==> src/rtl/seq_div_unit_pkg.sv <==
// Shared EX-stage encodings for the divider and ALU.
// Operation, FSM state and width defaults live here.
package seq_div_unit_pkg;

    localparam int DIV_N = 32;

    typedef enum logic [1:0] {
        OP_DIV  = 2'b00,
        OP_DIVU = 2'b01,
        OP_REM  = 2'b10,
        OP_REMU = 2'b11
    } div_op_e;

    typedef enum logic [1:0] {
        S_IDLE = 2'b00,
        S_RUN  = 2'b01,
        S_DONE = 2'b10
    } div_state_e;

    localparam logic [3:0] ALU_SEL_ADD = 4'd0;
    localparam logic [3:0] ALU_SEL_SUB = 4'd1;
    localparam logic [3:0] ALU_SEL_DIV = 4'd8;

endpackage

==> src/rtl/seq_div_unit_div_step.sv <==
// One radix-2 restoring iteration on {rem, quot}.
// Subtraction is N+1 bits wide so large unsigned divisors work.
import seq_div_unit_pkg::*;

module seq_div_unit_div_step #(
    parameter int N = DIV_N
) (
    input  logic [N-1:0] rem_i,
    input  logic [N-1:0] quot_i,
    input  logic [N-1:0] dvsr_i,
    output logic [N-1:0] rem_o,
    output logic [N-1:0] quot_o
);

    logic [N:0] shifted;
    logic [N:0] trial;

    always_comb begin
        shifted = {rem_i, quot_i[N-1]};
        trial   = shifted - {1'b0, dvsr_i};
        rem_o   = shifted[N-1:0];
        quot_o  = {quot_i[N-2:0], 1'b0};
        if (!trial[N]) begin
            rem_o     = trial[N-1:0];
            quot_o[0] = 1'b1;
        end
    end

endmodule

==> src/rtl/seq_div_unit.sv <==
// RV32M DIV/DIVU/REM/REMU unit: restoring divider with a
// single-cycle path for divide-by-zero and signed overflow.
import seq_div_unit_pkg::*;

module seq_div_unit #(
    parameter int N     = DIV_N,
    parameter int CNT_W = 6
) (
    input  logic         clk,
    input  logic         rst,
    input  logic         start,
    input  logic [1:0]   op,
    input  logic [N-1:0] A,
    input  logic [N-1:0] B,
    input  logic         flush,
    output logic         busy,
    output logic         done,
    output logic [N-1:0] result,
    output logic         div_by_zero_flag,
    output logic         overflow_flag
);

    div_state_e state_q, state_d;
    logic [CNT_W-1:0] cnt_q, cnt_d;
    logic [N-1:0] rem_q, rem_d;
    logic [N-1:0] quot_q, quot_d;
    logic [N-1:0] dvsr_q, dvsr_d;
    logic [1:0] op_q, op_d;
    logic qsign_q, qsign_d;
    logic rsign_q, rsign_d;
    logic [N-1:0] result_q, result_d;
    logic dbz_q, dbz_d;
    logic ovf_q, ovf_d;

    logic [N-1:0] step_rem, step_quot;
    logic [N-1:0] quot_fix, rem_fix;
    logic [N-1:0] a_mag, b_mag;
    logic signed_op, b_zero, ovf_case;

    seq_div_unit_div_step #(.N(N)) u_step (
        .rem_i  (rem_q),
        .quot_i (quot_q),
        .dvsr_i (dvsr_q),
        .rem_o  (step_rem),
        .quot_o (step_quot)
    );

    always_comb begin
        signed_op = ~op[0];
        a_mag     = (signed_op && A[N-1]) ? -A : A;
        b_mag     = (signed_op && B[N-1]) ? -B : B;
        b_zero    = (B == '0);
        ovf_case  = signed_op
                  && (A == {1'b1, {(N-1){1'b0}}})
                  && (B == '1);
        quot_fix  = (qsign_q && !op_q[0]) ? -step_quot : step_quot;
        rem_fix   = (rsign_q && !op_q[0]) ? -step_rem : step_rem;
    end

    always_comb begin
        state_d  = state_q;
        cnt_d    = cnt_q;
        rem_d    = rem_q;
        quot_d   = quot_q;
        dvsr_d   = dvsr_q;
        op_d     = op_q;
        qsign_d  = qsign_q;
        rsign_d  = rsign_q;
        result_d = result_q;
        dbz_d    = dbz_q;
        ovf_d    = ovf_q;
        if (flush) begin
            state_d = S_IDLE;
        end else if (state_q == S_RUN) begin
            rem_d  = step_rem;
            quot_d = step_quot;
            cnt_d  = cnt_q + CNT_W'(1);
            if (cnt_q == CNT_W'(N - 1)) begin
                state_d  = S_DONE;
                cnt_d    = '0;
                result_d = op_q[1] ? rem_fix : quot_fix;
                dbz_d    = 1'b0;
                ovf_d    = 1'b0;
            end
        end else begin
            state_d = S_IDLE;
            if (start) begin
                op_d    = op;
                dvsr_d  = b_mag;
                qsign_d = A[N-1] ^ B[N-1];
                rsign_d = A[N-1];
                cnt_d   = '0;
                unique case (1'b1)
                    b_zero: begin
                        state_d  = S_DONE;
                        result_d = op[1] ? A : '1;
                        dbz_d    = 1'b1;
                        ovf_d    = 1'b0;
                    end
                    ovf_case: begin
                        state_d  = S_DONE;
                        result_d = op[1] ? '0 : A;
                        dbz_d    = 1'b0;
                        ovf_d    = 1'b1;
                    end
                    default: begin
                        state_d = S_RUN;
                        rem_d   = '0;
                        quot_d  = a_mag;
                    end
                endcase
            end
        end
    end

    always_ff @(posedge clk or posedge rst) begin
        if (rst) begin
            state_q  <= S_IDLE;
            cnt_q    <= '0;
            rem_q    <= '0;
            quot_q   <= '0;
            dvsr_q   <= '0;
            op_q     <= '0;
            qsign_q  <= 1'b0;
            rsign_q  <= 1'b0;
            result_q <= '0;
            dbz_q    <= 1'b0;
            ovf_q    <= 1'b0;
        end else begin
            state_q  <= state_d;
            cnt_q    <= cnt_d;
            rem_q    <= rem_d;
            quot_q   <= quot_d;
            dvsr_q   <= dvsr_d;
            op_q     <= op_d;
            qsign_q  <= qsign_d;
            rsign_q  <= rsign_d;
            result_q <= result_d;
            dbz_q    <= dbz_d;
            ovf_q    <= ovf_d;
        end
    end

    assign busy             = (state_q == S_RUN);
    assign done             = (state_q == S_DONE);
    assign result           = result_q;
    assign div_by_zero_flag = dbz_q;
    assign overflow_flag    = ovf_q;

endmodule

==> config.mk <==
export PLATFORM = asap7
export DESIGN_NAME = seq_div_unit
export DESIGN_NICKNAME = d
export VERILOG_FILES = /design/src/rtl/seq_div_unit_pkg.sv /design/src/rtl/seq_div_unit_div_step.sv /design/src/rtl/seq_div_unit.sv
export SDC_FILE = /design/constraint.sdc
export NUM_CORES = 1
export LEC_CHECK = 0
export BUFFER_PORTS_ARGS = -buffer_cell BUFx2_ASAP7_75t_R
export CAP_MARGIN = 0
export CELL_PAD_IN_SITES_DETAIL_PLACEMENT = 0
export CELL_PAD_IN_SITES_GLOBAL_PLACEMENT = 1
export CORE_MARGIN = 1
export CORE_UTILIZATION = 50
export CORNER = TC
export DETAILED_ROUTE_END_ITERATION = 8
export GPL_TIMING_DRIVEN = 0
export PLACE_DENSITY = 0.92
export SLEW_MARGIN = 20
export SYNTH_ARGS = -nofsm -noshare
export SYNTH_HDL_FRONTEND = slang
export SYNTH_SLANG_ARGS = --single-unit
==> constraint.sdc <==
# times in ps, capacitances in fF
create_clock -name clk -period 885 [get_ports clk]
set_input_delay 88.5 -clock clk [delete_from_list [all_inputs] [get_ports clk]]
set_output_delay 88.5 -clock clk [all_outputs]
set_load 10 [all_outputs]
==> reports/summary.txt, run 1 <==
GRT
------------------------------------------------------------------------------------------
First-pass GRT wire length                                                         8.24 mm
Largest net degree at the start of global routing                                       45
Overflow after GRT                                                                       0
Global router's overall resource usage                                               13.5%
Via count of the first global-routing pass                                           14600

CLOCK TREE
------------------------------------------------------------------------------------------
Post-cts sizing count                                                                    0
Clock buffers created by TritonCTS                                                      17
CTS tree                                                                             built
Root Buffer                                                                          BUFx4
Htree depth                                                                              4
Number of post-CTS setup repair buffers                                                  0
Largest buffer count on any clock path                                                   2
Total of hold buffers inserted after clock tree synthesis                                0
Clock insertion delay at the later pin of the skew report                            90 ps
CTS sink cnt                                                                           142
Clock edge transition at the registers on the reported setup and hold paths          17 ps

LAYOUT
------------------------------------------------------------------------------------------
Layout overhead on the synthesized area                                              12.3%
Total number of nets in the final design                                              1895
Share of layout cells above drive strength 1                                         43.4%
Diode insertion count for antenna repair                                                 0
Final design utilization                                                             57.0%

WORST SETUP PATH
------------------------------------------------------------------------------------------
Worst reg-to-reg path cell count                                                        19
Cell-by-cell listing of the critical path                                     BUFx2 -> XNOR2x2 -> AND4x1 -> AND3x1 -> BUFx2 -> OA21x2 -> OR4x1 -> AO32x1 -> BUFx2 -> AO21x1 -> BUFx2 -> BUFx2 -> AOI21x1 -> AND5x1 -> AND5x1 -> AO31x2 -> XNOR2x2 -> AO21x1 -> AOI22x1
Worst path arrival time                                                             842 ps
Setup crit end kind                                                                   flop
Cell occurring most often along the worst timing path                                BUFx2
Delay of the slowest cell on the worst path                                          64 ps
Class of the most critical setup path                                         flop to flop
End of the worst register-to-register path                                      result[30]
Peak fanout along the critical path                                                     10
Required time of the critical path                                                  952 ps
Launch instance of the worst register-to-register path                          dvsr_q[29]
CP max stage cell                                                                    OR4x1
Internal reg-to-reg setup slack                                                     110 ps
Startpoint Class                                                                      flop

YOSYS
------------------------------------------------------------------------------------------
Prevailing post-synth register cell                                            DFFASRHQNx1
Adder-cell share of the synthesized area                                            0.742%
Combined area of all synthesized cells                                             204 um2
Ys Warns                                                                                 1
Number of instances in the synthesized netlist                                        1558
Post-synthesis sequential element count                                                142
Sequential area share after synthesis                                                26.4%
Synthesized-area fraction occupied by ao, oa, aoi and oai cells                      31.2%
Post-synthesis average cell area                                                 0.131 um2
Synthesized-area fraction occupied by and/or/nand/nor cells                          22.1%
Top post-synthesis cells by count                                             DFFASRHQNx1 (142), AO21x1 (135), OA21x2 (134)
Async set-or-reset flop fraction in the synthesized netlist                           100%
Cell types with the largest area share after synthesis                        DFFASRHQNx1 (26%), XNOR2x2 (9.1%), OA21x2 (6.7%), AO21x1 (5.8%), NAND2x1 (5.4%)
Share of Yosys cell area claimed by the top area cell type                           26.4%
Leading cell type by number of instances after synthesis                       DFFASRHQNx1
Largest area contributor in the netlist                                        DFFASRHQNx1
Count of unique library cells instantiated by Yosys                                     43
Post-synthesis share of cell area spent on xor and xnor gates                        14.0%
Main combinational cell family by area after synthesis                        compound AO/OA/AOI/OAI gates

PWR
------------------------------------------------------------------------------------------
Power share of the sequential group                                                  21.7%
Combinational fraction of design power                                               62.4%
Internal power consumption                                                        0.635 mW
Power Density                                                                  5010 nW/um2
Reported net switching power                                                      0.513 mW
Sw frac                                                                              44.7%
Part of the power in the clock network                                               15.9%
Static Leak                                                                         181 nW
Peak supply drop                                                                   2.05 mV
Design Power                                                                       1.15 mW

STA
------------------------------------------------------------------------------------------
Worst slew pin tran                                                                 134 ps
Tmin final                                                                          775 ps
Achievable clock frequency                                                        1.29 GHz
Worst relative slew slack                                                            58.1%
Worst setup skew after layout                                                      7.21 ps
Number of failing setup endpoints in the final timing report                             0
Number of pins with negative max-slew slack in the final report                          0
Fraction of the cycle the final worst path needs                                     87.6%
RSZ-0062 raised after global routing                                                 false
Final hold vios                                                                          0
Setup Total Neg Slack                                                                 0 ps

HOLD PATH
------------------------------------------------------------------------------------------
Hold WC Path Type                                                             primary input to asynchronous set/reset pin

DETAILED ROUTING
------------------------------------------------------------------------------------------
Post-DRT Antenna Nets                                                                    0
Detailed-router iteration count before antenna repair                                    4
Violation count after the first detailed-route iteration                               506
Via count of the routed design                                                       16900
DR DRC count                                                                             0
Post-Route WL                                                                      5.54 mm
Number of vias per cell                                                               8.54
Routed length per placed instance                                                  2.79 um

DIE
------------------------------------------------------------------------------------------
Die outline width                                                                  22.2 um
Area of the placeable core                                                         402 um2
Effective utilization at floorplan                                                   50.8%
Top-level port count                                                                   106
Row Count                                                                               74
Die Y-Extent                                                                       22.2 um
Area of the die                                                                    493 um2

RUN STATUS
------------------------------------------------------------------------------------------
Run status                                                                       completed

PLACEMENT
------------------------------------------------------------------------------------------
Port Buffers                                                                           103
Hpwl dp                                                                            4.44 mm
Final weighted congestion in routability-driven placement                            0.624

RUN
------------------------------------------------------------------------------------------
Max-cap violations                                                                       0

==> worst max-delay path by stage <==
stage            endpoint  startpoint  slack, ps
2_1_floorplan  result[13]        A[4]        173
3_3_place_gp   result[13]        A[3]         77
3_5_place_dp   result[13]        A[3]         73
4_1_cts        result[30]  dvsr_q[29]        121
5_1_grt        result[30]  dvsr_q[29]         96
6_report       result[30]  dvsr_q[29]        110
==> per-layer routing <==
metal  up-vias  part of all wire, %  wire length (um)  GRT usage [%]
M1        6006                    -                 -              -
M2        9438                   35              1950           31.7
M3        1397                   49              2730           27.5
M4         103                   13               734           4.07
M5           2                  2.2               122           2.64
M6           2                    0                 0              0
M7           -                0.018                 1              0
==> area by class of cell <==
type / count / area, um2
fillers: 2205 / 173
repair buffers: 106 / 8.70
clock inverters: 14 / 2.36
plain buffers: 92 / 6.87
inverters: 101 / 4.51
clock buffers: 18 / 3.44
multi-input cells: 1222 / 139
well taps: 148 / 4.32
tie cells: 142 / 6.21
flip-flops and latches: 142 / 53.8
==> registers in the layout, summed over array words and instances, names as in the netlist <==
register          flops
cnt_q                 6
div_by_zero_flag      1
dvsr_q               32
op_q                  2
overflow_flag         1
qsign_q               1
quot_q               32
rem_q                32
result               32
rsign_q               1
state_q               2
==> cells in the final DEF (no fill, tap or decap), types with 8 or more instances in the layout <==
cell	count
DFFASRHQNx1	142
AO21x1	135
INVx1	99
OAI22x1	27
AO31x2	12
MAJx2	10
OA21x2	134
AO211x2	12
OA211x2	87
AO32x1	16
TIEHIx1	142
BUFx10	16
NAND3x1	8
AOI21x1	43
XOR2x2	62
AND2x2	85
AO22x1	12
BUFx2	191
NOR2x1	28
NAND2x1	125
AND5x1	22
OR2x2	36
AND3x1	67
OAI21x1	20
AOI211x1	18
OR3x1	56
XNOR2x2	116
AND4x1	38
OR4x1	17
==> logic make-up (layout without fill, tap and decap cells) <==
kind of cell               after synthesis  after routing
other                                    1            142
and+or+nand+nor                        490            490
adders and majority gates               11             11
xor gates and xnor gates               178            178
AOI/OAI and AO/OA                      543            543
buffers and inverters                  193            331
DFF                                    142            142
==> metrics by stage <==
stage / hold slack, ps / setup slack (ps) / cell area (um2) / instances
finish: 13.3 / 110 / 229 / 1985
global route: 7.84 / 96.1 / 229 / 1985
CTS: 11.8 / 121 / 229 / 1985
detailed placement: 58.4 / 72.6 / 223 / 1953
global placement: 57.5 / 77.2 / 222 / 1950
floorplan: 55.2 / 173 / 210 / 1699
==> worst max-delay path, delay by kind of cell (launching register included) <==
kind | cells | cell delay, ps
buf+inv | 5 | 172
xor+xnor | 2 | 85
simple gates | 5 | 220
flops | 1 | 55
compound gates | 7 | 208
==> power groups by stage <==
stage               sequential (mW)  clock [mW]  combinational [mW]
floorplan                     0.243           0               0.609
global placement              0.252           0               0.696
detailed placement            0.252           0               0.704
CTS                           0.248       0.183               0.706
global route                  0.252       0.190               0.737
finish                        0.249       0.182               0.717
(Power assumes the default switching activity.)
==> run 2, diff against run 1 <==
Settings changed: ABC_AREA from default to 1, CORE_UTILIZATION 50 to 49, PLACE_DENSITY 0.92 to 0.91.
==> run 2 against run 1 <==
  * Synthesized cell count up 26%
  * Global-route usage down 0.41 points
  * Die area up 12%
  * Register-to-register slack better by 130 ps
  * Critical endpoint is now result[23]
  * Hold slack better by 7.8 ps
  * Largest cell class unchanged
  * Core utilization down 1.6 points
  * Worst setup slack better by 130 ps
  * Wire length up 9.6%
  * Highest routed layer is now M6
  * Clock skew down 0.17 ps
  * Critical path type unchanged
  * Final cell count up 21%
==> reports/summary.txt, run 2 <==
RUN STATUS
------------------------------------------------------------------------------------------
Run status                                                                       completed

YOSYS
------------------------------------------------------------------------------------------
Top post-synthesis cells by count                                             INVx1 (277), NAND2x1 (254), NOR2x1 (239)
Share of Yosys cell area claimed by the top area cell type                           23.8%
Count of unique library cells instantiated by Yosys                                     42
Number of instances in the synthesized netlist                                        1960
Leading cell type by number of instances after synthesis                             INVx1
Async set-or-reset flop fraction in the synthesized netlist                           100%
Post-synthesis sequential element count                                                142
Cell types with the largest area share after synthesis                        DFFASRHQNx1 (24%), NAND2x1 (9.8%), NOR2x1 (9.2%), OAI21x1 (8.7%), XOR2x2 (7.2%)
Combined area of all synthesized cells                                             226 um2
Ys Warns                                                                                 1
Sequential area share after synthesis                                                23.8%
Post-synthesis average cell area                                                 0.116 um2
Prevailing post-synth register cell                                            DFFASRHQNx1
Largest area contributor in the netlist                                        DFFASRHQNx1

STA
------------------------------------------------------------------------------------------
Worst slew pin tran                                                                 127 ps
Worst setup skew after layout                                                      7.04 ps
Achievable clock frequency                                                        1.55 GHz
Tmin final                                                                          645 ps
Fraction of the cycle the final worst path needs                                     72.8%
Number of failing setup endpoints in the final timing report                             0
RSZ-0062 raised after global routing                                                 false
Worst relative slew slack                                                            60.2%
Number of pins with negative max-slew slack in the final report                          0
Final hold vios                                                                          0
Setup Total Neg Slack                                                                 0 ps

WORST SETUP PATH
------------------------------------------------------------------------------------------
Worst path arrival time                                                             704 ps
Class of the most critical setup path                                         flop to flop
Critical Path Start                                                             quot_q[31]
Peak fanout along the critical path                                                     10
Startpoint Class                                                                      flop
Setup crit end kind                                                                   flop
Required time of the critical path                                                  944 ps
Launch instance of the worst register-to-register path                          quot_q[31]

GRT
------------------------------------------------------------------------------------------
Overflow after GRT                                                                       0
Via count of the first global-routing pass                                           16300
First-pass GRT wire length                                                         9.02 mm
Largest net degree at the start of global routing                                       43
Global router's overall resource usage                                               13.1%

LAYOUT
------------------------------------------------------------------------------------------
Layout overhead on the synthesized area                                              11.7%
Total number of nets in the final design                                              2297
Most common library cell in the layout ignoring fill and taps                        INVx1
Share of layout cells above drive strength 1                                         23.8%
Diode insertion count for antenna repair                                                 0
Final design utilization                                                             55.3%
Most frequent cells in the layout                                             INVx1 (276), NAND2x1 (254), NOR2x1 (239)

DIE
------------------------------------------------------------------------------------------
Top-level port count                                                                   106
Area of the die                                                                    552 um2
Effective utilization at floorplan                                                   49.5%
Area of the placeable core                                                         457 um2
Die Y-Extent                                                                       23.5 um
Row Count                                                                               79
Die outline width                                                                  23.5 um

HOLD PATH
------------------------------------------------------------------------------------------
Worst Hold Launch                                                                    flush
Hold WC Path Type                                                             primary input to flop

DETAILED ROUTING
------------------------------------------------------------------------------------------
Routed length per placed instance                                                  2.54 um
DR DRC count                                                                             0
Via count of the routed design                                                       18400
Post-DRT Antenna Nets                                                                    0
Violation count after the first detailed-route iteration                               333
Detailed-router iteration count before antenna repair                                    4
Post-Route WL                                                                      6.08 mm
Number of vias per cell                                                               7.66

CLOCK TREE
------------------------------------------------------------------------------------------
Clock insertion delay at the later pin of the skew report                            82 ps
CTS sink cnt                                                                           142
Clock edge transition at the registers on the reported setup and hold paths          13 ps
Root Buffer                                                                          BUFx8
Post-cts sizing count                                                                    0
Total of hold buffers inserted after clock tree synthesis                                0
Largest buffer count on any clock path                                                   2
CTS tree                                                                             built
Clock buffers created by TritonCTS                                                      17
Number of post-CTS setup repair buffers                                                  0
Htree depth                                                                              4

PLACEMENT
------------------------------------------------------------------------------------------
Port Buffers                                                                           103
Final weighted congestion in routability-driven placement                            0.645
Hpwl dp                                                                            4.96 mm

PWR
------------------------------------------------------------------------------------------
Peak supply drop                                                                   3.80 mV
Static Leak                                                                         182 nW
Power Density                                                                  8250 nW/um2

RUN
------------------------------------------------------------------------------------------
Max-cap violations                                                                       0

-- run 2: layer usage --
metal  GRT usage, %  wire [um]  up-vias  share of wire (%)
M5             3.06        166        6                2.7
M7                0          0        -                  0
M1                -          -     6746                  -
M4             3.19        801      118                 13
M3             26.3       2940     1328                 48
M2             31.5       2170    10200                 36
M6                0          3        0              0.049
-- run 2: power breakdown --
group          leakage (nW)  internal [mW]  switching [mW]
combinational           147          0.539           0.983
sequential             23.5          0.252          0.0665
clock                  10.8          0.157          0.0900
total                   182          0.948            1.14
-- run 2: cell type report --
cell class	instances	area, um2
well taps	158	4.61
flip-flops and latches	142	53.8
repair buffers	106	8.70
tie cells	142	6.21
inverters	282	12.5
multi-input cells	1454	153
clock buffers	23	6.47
fillers	2551	204
plain buffers	81	6.95
clock inverters	8	0.612
-- run 2: logic make-up (layout without fill, tap and decap cells) --
| kind of cell | after synthesis | after routing | synth area share (%) |
|---|---|---|---|
| AND/OR/NAND/NOR | 721 | 721 | 29.6 |
| flip-flops | 142 | 142 | 23.8 |
| adder cells (fa/ha/maj) | 1 | 1 | 0.0901 |
| XOR/XNOR | 126 | 126 | 8.97 |
| AO/OA/AOI/OAI | 606 | 606 | 29.0 |
| other | 1 | 142 | 0.0193 |
| buffers and inverters | 363 | 500 | 8.55 |
-- run 2: path summary, 6_finish.rpt --
kind	endpoint	slack, ps	depth (start not counted)
setup / recovery	result[23]	240	21
max in group asynchronous	dvsr_q[19]	717	4
min in group asynchronous	result[9]	23	2
setup reg to reg	result[23]	240	21
hold reg to reg	cnt_q[0]	58	1
hold / removal	state_q[0]	21	2
-- run 2: through the flow --
step           hold slack, ps  power (mW)  setup slack, ps  cell area, um2  cells
5_1_grt                  17.0        2.16              216             253   2396
3_5_place_dp             58.3        1.83              246             246   2365
4_1_cts                  16.6        2.08              245             253   2396
3_3_place_gp             57.7        1.82              246             245   2362
2_1_floorplan            56.0        1.63              330             233   2101
6_report                 21.1        2.09              240             253   2396
-- run 2: critical path, stage by stage, from the launching register on --
cell and delay [ps]:
DFFASRHQNx1 72, INVx1 30, NOR2x1 26, FAx1 54
OAI21x1 24, AOI21x1 22, NAND2x1 13, AOI21x1 16
OAI21x1 26, NAND3x1 65, NAND2x2 32, BUFx6f 34
AOI21x1 28, NAND2x1 22, NOR2x1 24, NAND2x1 21
NAND2x1 16, NAND2x1 14, XOR2x1 29, OAI21x1 19
NAND2x1 15, OAI21x1 13
